<file path="src/rtl/serial_subtractor_pkg.sv">
// Shared types and sizing helpers for the bit-serial subtractor.
package serial_sub_pkg;

    typedef enum logic [1:0] {
        IDLE  = 2'd0,
        SHIFT = 2'd1,
        DONE  = 2'd2
    } state_t;

    // Bit counter width; the counter only has to reach WIDTH-1.
    function automatic int count_width(input int width);
        return (width < 2) ? 1 : $clog2(width);
    endfunction

endpackage

</file>
<file path="src/rtl/serial_subtractor_if.sv">
// Request/result bundle for the bit-serial subtractor.
interface serial_subtractor_if #(
    parameter int WIDTH = 8
) ();
    logic             start;
    logic [WIDTH-1:0] a;
    logic [WIDTH-1:0] b;
    logic             busy;
    logic             done;
    logic [WIDTH-1:0] diff;
    logic             borrow_out;
    logic             overflow;

    modport master (
        output start, a, b,
        input  busy, done, diff, borrow_out, overflow
    );

    modport slave (
        input  start, a, b,
        output busy, done, diff, borrow_out, overflow
    );
endinterface

</file>
<file path="src/rtl/serial_subtractor_full_subtractor.sv">
// One-bit full subtractor cell: two half-subtractor stages plus an OR on
// the stage borrows, the same shape as the full-adder cell.
module full_subtractor (
    input  logic x,
    input  logic y,
    input  logic bin,
    output logic d,
    output logic bout
);
    logic w_hs0_d;
    logic w_hs0_b;
    logic w_hs1_b;

    // First half subtractor: x - y.
    assign w_hs0_d = x ^ y;
    assign w_hs0_b = ~x & y;

    // Second half subtractor: (x - y) - bin.
    assign d       = w_hs0_d ^ bin;
    assign w_hs1_b = ~w_hs0_d & bin;

    assign bout    = w_hs0_b | w_hs1_b;
endmodule

</file>
<file path="src/rtl/serial_subtractor.sv">
// Bit-serial two's-complement subtractor, diff = a - b, LSB first.
//
//   state | meaning
//   IDLE  | waiting for start
//   SHIFT | one operand bit pair processed per edge
//   DONE  | result just registered, done asserted; start is accepted here
module serial_subtractor
    import serial_sub_pkg::*;
#(
    parameter int WIDTH = 8
) (
    input  logic               clk,
    input  logic               rst_n,
    serial_subtractor_if.slave bus
);
    localparam int             CW   = count_width(WIDTH);
    localparam logic [CW-1:0]  LAST = CW'(WIDTH - 1);

    state_t           r_state;
    state_t           w_state_next;
    logic [CW-1:0]    r_count;
    logic [WIDTH-1:0] r_sa;
    logic [WIDTH-1:0] r_sb;
    logic [WIDTH-1:0] r_res;
    logic             r_bor;
    logic             r_a_msb;
    logic             r_b_msb;
    logic [WIDTH-1:0] r_diff;
    logic             r_borrow_out;
    logic             r_overflow;

    logic             w_d;
    logic             w_bout;
    logic             w_accept;
    logic             w_last;

    assign w_accept = ((r_state == IDLE) || (r_state == DONE)) && bus.start;
    assign w_last   = (r_state == SHIFT) && (r_count == LAST);

    full_subtractor u_cell (
        .x    (r_sa[0]),
        .y    (r_sb[0]),
        .bin  (r_bor),
        .d    (w_d),
        .bout (w_bout)
    );

    // FSM state register.
    always_ff @(posedge clk or negedge rst_n) begin
        if (!rst_n) begin
            r_state <= IDLE;
        end else begin
            r_state <= w_state_next;
        end
    end

    // FSM next-state decode; start is ignored while shifting.
    always_comb begin
        w_state_next = r_state;
        case (r_state)
            IDLE:    if (bus.start) w_state_next = SHIFT;
            SHIFT:   if (r_count == LAST) w_state_next = DONE;
            DONE:    w_state_next = bus.start ? SHIFT : IDLE;
            default: w_state_next = IDLE;
        endcase
    end

    // Operand capture, serial shifting, borrow chain and bit counter.
    always_ff @(posedge clk or negedge rst_n) begin
        if (!rst_n) begin
            r_sa    <= '0;
            r_sb    <= '0;
            r_res   <= '0;
            r_bor   <= 1'b0;
            r_count <= '0;
            r_a_msb <= 1'b0;
            r_b_msb <= 1'b0;
        end else if (w_accept) begin
            r_sa    <= bus.a;
            r_sb    <= bus.b;
            r_bor   <= 1'b0;
            r_count <= '0;
            r_a_msb <= bus.a[WIDTH-1];
            r_b_msb <= bus.b[WIDTH-1];
        end else if (r_state == SHIFT) begin
            r_sa  <= r_sa >> 1;
            r_sb  <= r_sb >> 1;
            r_res <= {w_d, r_res[WIDTH-1:1]};
            r_bor <= w_bout;
            // Hold on the last bit so a power-of-two WIDTH never wraps.
            if (!w_last) begin
                r_count <= r_count + 1'b1;
            end
        end
    end

    // Result registers change only on the completion edge.
    always_ff @(posedge clk or negedge rst_n) begin
        if (!rst_n) begin
            r_diff       <= '0;
            r_borrow_out <= 1'b0;
            r_overflow   <= 1'b0;
        end else if (w_last) begin
            r_diff       <= {w_d, r_res[WIDTH-1:1]};
            r_borrow_out <= w_bout;
            r_overflow   <= (r_a_msb ^ r_b_msb) & (r_a_msb ^ w_d);
        end
    end

    assign bus.busy       = (r_state == SHIFT);
    assign bus.done       = (r_state == DONE);
    assign bus.diff       = r_diff;
    assign bus.borrow_out = r_borrow_out;
    assign bus.overflow   = r_overflow;
endmodule

</file>
<file path="src/flat_wrapper.sv">
// flat-port wrapper written by rule: the top's interface ports become plain ports
module serial_subtractor_flat import serial_sub_pkg::*;
#(
    parameter int WIDTH = 8
)
  (clk, rst_n, bus_start, bus_a, bus_b, bus_busy, bus_done, bus_diff, bus_borrow_out, bus_overflow);
  serial_subtractor_if #(.WIDTH(WIDTH)) bus_i ();
  input  logic clk;
  input  logic rst_n;
  input wire logic [$bits(bus_i.start)-1:0] bus_start;
  input wire logic [$bits(bus_i.a)-1:0] bus_a;
  input wire logic [$bits(bus_i.b)-1:0] bus_b;
  output wire logic [$bits(bus_i.busy)-1:0] bus_busy;
  output wire logic [$bits(bus_i.done)-1:0] bus_done;
  output wire logic [$bits(bus_i.diff)-1:0] bus_diff;
  output wire logic [$bits(bus_i.borrow_out)-1:0] bus_borrow_out;
  output wire logic [$bits(bus_i.overflow)-1:0] bus_overflow;
  assign bus_i.start = bus_start;
  assign bus_i.a = bus_a;
  assign bus_i.b = bus_b;
  assign bus_busy = bus_i.busy;
  assign bus_done = bus_i.done;
  assign bus_diff = bus_i.diff;
  assign bus_borrow_out = bus_i.borrow_out;
  assign bus_overflow = bus_i.overflow;
  serial_subtractor #(.WIDTH(WIDTH)) u_core (.clk(clk), .rst_n(rst_n), .bus(bus_i));
endmodule
</file>
<file path="config.mk">
export PLATFORM = asap7
export DESIGN_NAME = serial_subtractor_flat
export DESIGN_NICKNAME = d
export VERILOG_FILES = /design/src/rtl/serial_subtractor_pkg.sv /design/src/rtl/serial_subtractor_if.sv /design/src/rtl/serial_subtractor_full_subtractor.sv /design/src/rtl/serial_subtractor.sv /design/src/flat_wrapper.sv
export SDC_FILE = /design/constraint.sdc
export NUM_CORES = 1
export LEC_CHECK = 0
export ABC_CLOCK_PERIOD_IN_PS = 170
export BUFFER_PORTS_ARGS = -buffer_cell BUFx2_ASAP7_75t_R
export CELL_PAD_IN_SITES_DETAIL_PLACEMENT = 0
export CELL_PAD_IN_SITES_GLOBAL_PLACEMENT = 2
export CORE_UTILIZATION = 40
export CORNER = BC
export CTS_CLUSTER_SIZE = 28
export DETAILED_ROUTE_END_ITERATION = 10
export HOLD_SLACK_MARGIN = 8.0
export PLACE_DENSITY_LB_ADDON = 0.1
export RECOVER_POWER = 50
export REMOVE_ABC_BUFFERS = 1
export SLEW_MARGIN = 20
export SYNTH_ARGS = -nofsm -noshare
export SYNTH_HDL_FRONTEND = slang
export SYNTH_HIERARCHICAL = 1
export SYNTH_MINIMUM_KEEP_SIZE = 0
export SYNTH_SLANG_ARGS = --single-unit
export TNS_END_PERCENT = 5
</file>
<file path="constraint.sdc">
# times in ps, capacitances in fF
create_clock -name clk -period 170 [get_ports clk]
set_input_delay 25.5 -clock clk [delete_from_list [all_inputs] [get_ports clk]]
set_output_delay 25.5 -clock clk [all_outputs]
set_load 2 [all_outputs]
</file>
==> results of run 1 <==
cells by family after synthesis:
logic type,after synthesis,synth area share (%)
other cells,1,0.1414
simple gates,53,16.36
compound gates,52,22.82
flops,41,50.26
fa+ha+maj,1,0.6601
buf+inv,53,9.760
power by group through the flow:
stage	sequential, mW	combinational (mW)	clock (mW)
final	0.744	1.14	0.188
after global routing	0.757	1.20	0.202
after CTS	0.746	1.14	0.191
after detailed placement	0.759	1.03	0
after global placement	0.758	1.03	0
after floorplan	0.795	0.775	0
routing by layer:
| metal | part of all wire (%) | routed length [um] | up-vias | GRT usage [%] |
|---|---|---|---|---|
| M1 | - | - | 851 | - |
| M2 | 41 | 244 | 1230 | 16.58 |
| M3 | 48 | 287 | 104 | 13.25 |
| M4 | 8.1 | 48 | 16 | 2.496 |
| M5 | 2.5 | 15 | 0 | 1.815 |
| M6 | 0 | 0 | 0 | 0 |
| M7 | 0 | 0 | - | 0 |
per-stage QoR:
stage          TNS (ps)  instances  cell area, um^2  utilization (%)
2_1_floorplan     -2296        226            31.43                -
3_3_place_gp     -6.869        332            36.77            48.65
3_5_place_dp     -9.189        332            36.77            48.65
4_1_cts          -12.83        367            40.12            53.09
5_1_grt          -24.80        368            40.30            53.32
6_report         -9.680        368            40.30            53.32
cell usage after synthesis (all sizes together) (3+ instances only):
library cell	count	share of area [%]
AND4	9	3.0
AO221	4	1.9
OR3	9	2.5
AOI21	15	5.7
AO31	10	7.5
BUF	15	4.0
DFFASRHQN	41	50
AO32	3	1.1
AO21	14	4.1
INV	38	5.8
AND3	23	6.5
worst paths after layout:
kind | startpoint | to | cells after the start
min in group asynchronous | rst_n | u_core/r_state[1] | 3
max | u_core/r_state[1] | bus_busy | 4
min reg2reg | u_core/bus.diff[6] | u_core/bus.diff[6] | 1
min | bus_a[7] | u_core/r_a_msb | 3
max in group asynchronous | rst_n | u_core/r_res[3] | 4
max reg2reg | u_core/r_state[1] | u_core/bus.diff[6] | 6
final cells by class:
type                            instances  area (um^2)
Clock buffer                            7       0.6124
Fill cell                             413        35.28
Inverter                               38        1.793
Multi-Input combinational cell        106        12.44
Sequential cell                        41        15.54
Tap cell                               64        1.866
Tie cell                               41        1.793
Timing Repair Buffer                   71        6.255
sequential cells by signal (all words and copies together) (netlist names), 2 cells and up:
signal	count
u_core/r_state	2
u_core/r_sa	8
u_core/r_res	7
u_core/bus.diff	8
u_core/r_sb	8
u_core/r_count	3
worst min-delay path: stages:
cell and delay [ps]:
BUFx2 10, BUFx2 14, AO21x1 15
repair_timing:
| action | 4_1_cts | 5_1_grt |
|---|---|---|
| cloned | 1 | 0 |
| pin swaps | 3 | 2 |
| resized for setup | 15 | 6 |
| hold buffers | 18 | 1 |
| endpoints found under the hold margin | 41 | 2 |
| setup buffers | 9 | 0 |
| endpoints found under the setup margin | 5 | 31 |
==> results.json, run 1 <==
{
  "path_class": "register to output port",
  "h-tree-depth": 2,
  "worst-path-buf-inv": 3,
  "die_area_um2": 116.5,
  "die_height_um": 10.79,
  "p_leak_nw": 19.17,
  "clock-sinks": 41,
  "ys_seq_area_share_pct": 50.26,
  "grt_pass1_vias": 2075,
  "grt_pass1_wl_mm": 1.003,
  "drv_slew": 0,
  "drcViolationCount": 0,
  "p_clk_share_pct": 9.1,
  "worst_pin_slew_ps": 92.06,
  "initial_core_util_pct": 40.91,
  "first_iter_violations": 62,
  "area_growth_pct": 30.32,
  "rsz0062_at_grt": "yes",
  "drive_above_1_share_pct": 33.88,
  "core_area_um2": 75.58,
  "wl_per_cell_um": 1.620,
  "synth_warnings": 34,
  "pwr-share-comb_pct": 55.1,
  "place_ws_ps": -5.975,
  "grt_usage_pct": 6.949,
  "post-route-period-util_pct": 104.2,
  "firstDrtPassIters": 4,
  "crit_slowest_cell": "DFFASRHQNx1",
  "die_x_um": 10.79,
  "slew_headroom_pct": 71.23,
  "critPathLaunchType": "register",
  "fmax_mhz": 5643,
  "cts_tree": "built",
  "max_stage_delay_ps": 59,
  "path_cells": "BUFx10 -> NAND2x2 -> INVx2 -> BUFx3",
  "clock_latency_ps": 39,
  "fin_skew_ps": 3.614,
  "synth.avg_cell_area_um2": 0.1539,
  "crit_family": "flip-flops",
  "critPathArrivalTime_ps": 152,
  "setup-violations-final": 2,
  "netlist_area_um2": 30.92,
  "power_frac_seq_pct": 35.8,
  "irDropWorstVdd_v": 0.01001,
  "cap_violations": 0,
  "p_total_mw": 2.077,
  "synth_cells": 201,
  "holdWs_ps": 11.27,
  "period_minus_slack_ps": 177.2,
  "p_per_area_mw_per_mm2": 51530,
  "totalWireLength_um": 596,
  "clockBufferDepth": 2,
  "synth_ff_type": "DFFASRHQNx1",
  "hold_violations": 0,
  "dp.final_hpwl_um": 384.5,
  "pin_count": 31,
  "outcome": "complete, but fails checks",
  "cp-end-kind": "output port",
  "clk_pin_slew_ps": 26,
  "cts-root-buf": "BUFx2",
  "overflow": 0,
  "switching_share_pct": 37.96,
  "final_cell_mix": "54 x BUFx2, 41 x DFFASRHQNx1, 41 x TIEHIx1, 33 x INVx1, 23 x AND3x1",
  "final_common_cell": "BUFx2",
  "vias": 2201,
  "cts_buffers": 5,
  "place.gp.congestion": 0.5207,
  "worstPathRequired_ps": 145,
  "failed_checks": "setup timing",
  "p_switching_mw": 0.7883,
  "r2r_slack_ps": 2,
  "hold_path_class": "primary input to register",
  "portBuffers": 30,
  "async_reset_ff_share_pct": 100.0,
  "grt_max_degree": 27,
  "synth.distinct_cells": 29,
  "ys_ff_latch": 41,
  "fin_ws_ps": -7.210,
  "insertedDiodeCount": 0,
  "internal_power_mw": 1.288,
  "antenna_left": 0,
  "fin_nets": 324,
  "vias_per_cell": 5.981,
  "rows": 32,
  "critPathMaxFanout": 3
}
No activity file was read; power rests on OpenSTA's default activity.
==> run 2: changes to the inputs <==
--- a/config.mk
+++ b/config.mk
@@ -11,2 +11,3 @@
 export CELL_PAD_IN_SITES_GLOBAL_PLACEMENT = 2
+export CORE_MARGIN = 1.5
 export CORE_UTILIZATION = 40
@@ -15,2 +16,3 @@
 export DETAILED_ROUTE_END_ITERATION = 10
+export GPL_ROUTABILITY_DRIVEN = 0
 export HOLD_SLACK_MARGIN = 8.0
--- a/constraint.sdc
+++ b/constraint.sdc
@@ -4,2 +4,2 @@
 set_output_delay 25.5 -clock clk [all_outputs]
-set_load 2 [all_outputs]
+set_load 5 [all_outputs]
==> results.json, run 2 (synthesis results as in run 1) <==
{
  "outcome": "complete, but fails checks",
  "failed_checks": "setup timing",
  "place_ws_ps": -6.141,
  "internal_power_mw": 1.282,
  "grt_usage_pct": 5.534,
  "power_frac_seq_pct": 34.6,
  "vias": 2157,
  "p_total_mw": 2.128,
  "switching_share_pct": 39.75,
  "die_x_um": 11.79,
  "fin_ws_ps": -3.960,
  "slew_headroom_pct": 58.53,
  "pwr-share-comb_pct": 56.1,
  "hold_path_class": "primary input to register",
  "vias_per_cell": 5.861,
  "drcViolationCount": 0,
  "worst-path-buf-inv": 3,
  "first_iter_violations": 55,
  "fin_cells": 368,
  "p_leak_nw": 18.91,
  "clock-sinks": 41,
  "pin_count": 31,
  "setup-violations-final": 2,
  "path_cells": "BUFx3 -> INVx5 -> AND2x4 -> BUFx6f",
  "clockBufferDepth": 2,
  "critPathMaxFanout": 3,
  "cts_tree": "built",
  "worstPathRequired_ps": 145,
  "firstDrtPassIters": 2,
  "final_common_cell": "BUFx2",
  "critPathArrivalTime_ps": 148,
  "die_height_um": 11.79,
  "cts-root-buf": "BUFx2",
  "cp-end-kind": "output port",
  "utilization_pct": 52.89,
  "crit_family": "flip-flops",
  "cts_buffers": 5,
  "rows": 32,
  "fin_skew_ps": 2.949,
  "fmax_mhz": 5748,
  "p_clk_share_pct": 9.3,
  "cap_violations": 0,
  "drive_above_1_share_pct": 33.55,
  "dp.cells": 331,
  "post-route-period-util_pct": 102.3,
  "crit_slowest_cell": "DFFASRHQNx1",
  "wl_per_cell_um": 1.628,
  "irDropWorstVdd_v": 0.008835,
  "clock_latency_ps": 40,
  "p_per_area_mw_per_mm2": 53230,
  "grt_pass1_vias": 2060,
  "portBuffers": 30,
  "holdWs_ps": 10.88,
  "fin_nets": 323,
  "clk_pin_slew_ps": 27,
  "p_switching_mw": 0.8460,
  "rsz0062_at_grt": "yes",
  "initial_core_util_pct": 40.91,
  "max_stage_delay_ps": 53,
  "dp.final_hpwl_um": 391.1,
  "period_minus_slack_ps": 174.0,
  "path_class": "register to output port",
  "critPathLaunchType": "register",
  "drv_slew": 0,
  "worst_pin_slew_ps": 132.7,
  "area_growth_pct": 29.28,
  "grt_max_degree": 42,
  "final_cell_mix": "52 x BUFx2, 41 x DFFASRHQNx1, 41 x TIEHIx1, 33 x INVx1, 23 x AND3x1",
  "core_area_um2": 75.58,
  "antenna_left": 0,
  "insertedDiodeCount": 0,
  "overflow": 0,
  "die_area_um2": 139.1,
  "hold_violations": 0,
  "h-tree-depth": 2,
  "grt_pass1_wl_um": 976,
  "totalWireLength_um": 599
}
run 2: layout make-up:
class / instances / area [um^2]
clock buffer: 7 / 0.6124
clock inverter: 1 / 0.07290
fill: 446 / 35.60
inverter: 38 / 1.837
multi-input combinational: 106 / 12.38
sequential: 41 / 15.54
tap: 64 / 1.866
tie: 41 / 1.793
timing repair buffer: 70 / 5.876
run 2: worst paths after layout:
| kind | to | cells past startpoint | slack [ps] | startpoint |
|---|---|---|---|---|
| min reg2reg | u_core/bus.diff[6] | 1 | 40 | u_core/bus.diff[6] |
| min in group asynchronous | u_core/bus.diff[0] | 2 | 17 | rst_n |
| max reg2reg | u_core/bus.overflow | 6 | 0.3 | u_core/r_state[0] |
| max in group asynchronous | u_core/r_sb[5] | 2 | 125 | rst_n |
| min | u_core/r_a_msb | 3 | 11 | bus_a[7] |
| max | bus_done | 4 | -4 | u_core/r_state[1] |
run 2: repair_timing:
| item | CTS | global route |
|---|---|---|
| resized for setup | 14 | 0 |
| hold buffers | 16 | 1 |
| setup endpoints to repair | 5 | 13 |
| pin swaps | 2 | 2 |
| hold endpoints to repair | 18 | 2 |
| setup buffers | 9 | 1 |
| cloned | 2 | 0 |
run 2: metal layers:
layer	vias up	wire [um]	share of wire [%]	global-route usage, %
M7	-	0	0	0
M6	0	0	0	0
M5	0	21	3.5	1.729
M4	19	49	8.2	2.112
M3	81	290	48	10.99
M2	1207	237	40	12.24
M1	850	-	-	-
run 2: metrics by stage:
stage | setup TNS, ps | cell area [um^2]
finish | -6.396 | 39.98
floorplan | -2325 | 31.43
global route | -32.70 | 39.98
global placement | -2.555 | 36.63
CTS | -6.443 | 39.82
detailed placement | -9.412 | 36.63
run 2: worst min-delay path: cells and delay by family:
kind                   cells  cell delay (ps)
AO/OA/AOI/OAI              1               15
buffers and inverters      2               24
run 2: power by group through the flow:
stage / logic [mW] / registers (mW) / clock network, mW
2_1_floorplan: 0.829 / 0.795 / 0
3_3_place_gp: 1.09 / 0.749 / 0
3_5_place_dp: 1.10 / 0.751 / 0
4_1_cts: 1.20 / 0.738 / 0.200
5_1_grt: 1.25 / 0.748 / 0.209
6_report: 1.19 / 0.736 / 0.198
==> run 3: changes to the inputs <==
- MAX_ROUTING_LAYER: default -> M5
==> results.json, run 3 (synthesis results as in run 1) <==
{
  "drcViolationCount": 0,
  "clk_pin_slew_ps": 27,
  "n_fill_cell": 427,
  "place_ws_ps": -7.074,
  "h-tree-depth": 2,
  "grt_pass1_wl_mm": 1.001,
  "die_area_um2": 139.1,
  "portBuffers": 30,
  "pin_count": 31,
  "cp-end-kind": "output port",
  "overflow": 0,
  "antenna_left": 0,
  "failed_checks": "setup timing",
  "initial_core_util_pct": 40.91,
  "area_growth_pct": 29.52,
  "cap_violations": 0,
  "clockBufferDepth": 2,
  "worstPathRequired_ps": 145,
  "drive_above_1_share_pct": 33.11,
  "slew_headroom_pct": 58.68,
  "irDropWorstVdd_v": 0.009187,
  "post-route-period-util_pct": 101.7,
  "critPathLaunchType": "register",
  "drv_slew": 0,
  "outcome": "complete, but fails checks",
  "fin_cells": 366,
  "cts_buffers": 5,
  "grt_usage_pct": 7.283,
  "p_per_area_mw_per_mm2": 54450,
  "worst_pin_slew_ps": 132.2,
  "wl_per_cell_um": 1.669,
  "setup-violations-final": 1,
  "final_common_cell": "BUFx2",
  "final_cell_mix": "50 x BUFx2, 41 x DFFASRHQNx1, 41 x TIEHIx1, 33 x INVx1, 23 x AND3x1",
  "clock-sinks": 41,
  "cts_tree": "built",
  "p_total_mw": 2.181,
  "rows": 32,
  "fin_nets": 321,
  "firstDrtPassIters": 3,
  "path_class": "register to output port",
  "p_leak_nw": 18.98,
  "insertedDiodeCount": 0,
  "core_area_um2": 75.58,
  "fmax_mhz": 5782,
  "rsz0062_at_grt": "yes",
  "fin_ws_ps": -2.961,
  "vias_per_cell": 5.956,
  "hold_violations": 0,
  "first_iter_violations": 37,
  "fin_skew_ps": 3.181,
  "clock_latency_ps": 40,
  "placement.cell_area_um2": 36.80,
  "fin_area_um2": 40.05,
  "holdWs_ps": 8.225,
  "dp.cells": 333,
  "critPathArrivalTime_ps": 147,
  "dp.final_hpwl_um": 397,
  "grt_max_degree": 42,
  "period_minus_slack_ps": 173.0,
  "grt_pass1_vias": 2138,
  "totalWireLength_um": 611,
  "hold_path_class": "primary input to async pin",
  "vias": 2180,
  "die_x_um": 11.79,
  "critPathMaxFanout": 4,
  "die_height_um": 11.79,
  "cts-root-buf": "BUFx2"
}
==> run 3: cell count changes in the layout (fill, tap and decap cells not counted), sizes merged <==
| cell | change |
|---|---|
| INV | -1 |
| BUF | -1 |
==> run 3: metal layers <==
metal  routed length (um)  GRT usage (%)  up-vias
M7                      0              -        -
M6                      0              -        0
M4                     39          1.649       17
M3                    300          11.34       94
M1                      -              -      846
M2                    252          12.77     1223
M5                     19          1.490        0
==> run 3: critical path, cell delays in order (launching register included) <==
cell,delay (ps)
DFFASRHQNx1,53
BUFx3,21
INVx5,7
AND2x4,14
BUFx6f,13
==> run 3: worst paths after layout <==
check	end	slack, ps	cells past startpoint	from
setup / recovery	bus_done	-3	4	u_core/r_state[1]
hold / removal	u_core/bus.diff[0]	8	1	rst_n
setup reg to reg	u_core/bus.overflow	5	6	u_core/r_sa[0]
hold reg to reg	u_core/bus.diff[6]	40	1	u_core/bus.diff[6]
max in group asynchronous	u_core/r_a_msb	136	1	rst_n
min in group clk	u_core/r_sb[6]	11	3	bus_b[6]
==> run 3: layout make-up <==
class,instances,area [um^2],area share (%)
inverter,38,1.808,4.514
timing repair buffer,68,5.715,14.27
clock buffer,8,0.9477,2.366
multi-input combinational,106,12.38,30.91
tie,41,1.793,4.478
tap,64,1.866,4.660
sequential,41,15.54,38.81
==> run 3: per-stage QoR <==
| stage | setup TNS [ps] | utilization, % |
|---|---|---|
| 2_1_floorplan | -2325 | - |
| 3_3_place_gp | -4.232 | 48.69 |
| 3_5_place_dp | -10.99 | 48.69 |
| 4_1_cts | -9.086 | 52.70 |
| 5_1_grt | -17.47 | 52.99 |
| 6_report | -2.961 | 52.99 |
==> run 3: report_power, final <==
part           total [mW]  switching, mW  internal [mW]
clock network       0.255          0.122          0.133
registers           0.737          0.110          0.628
logic                1.19          0.615          0.574
total                2.18          0.847           1.33
==> run 3: timing repair <==
action / in CTS / in global routing
gates resized for setup: 7 / 5
hold endpoints to repair: 18 / 0
endpoints found under the setup margin: 5 / 12
pin swaps: 2 / 0
gates cloned: 2 / 0
hold buffers: 16 / 0
setup buffers: 6 / 1
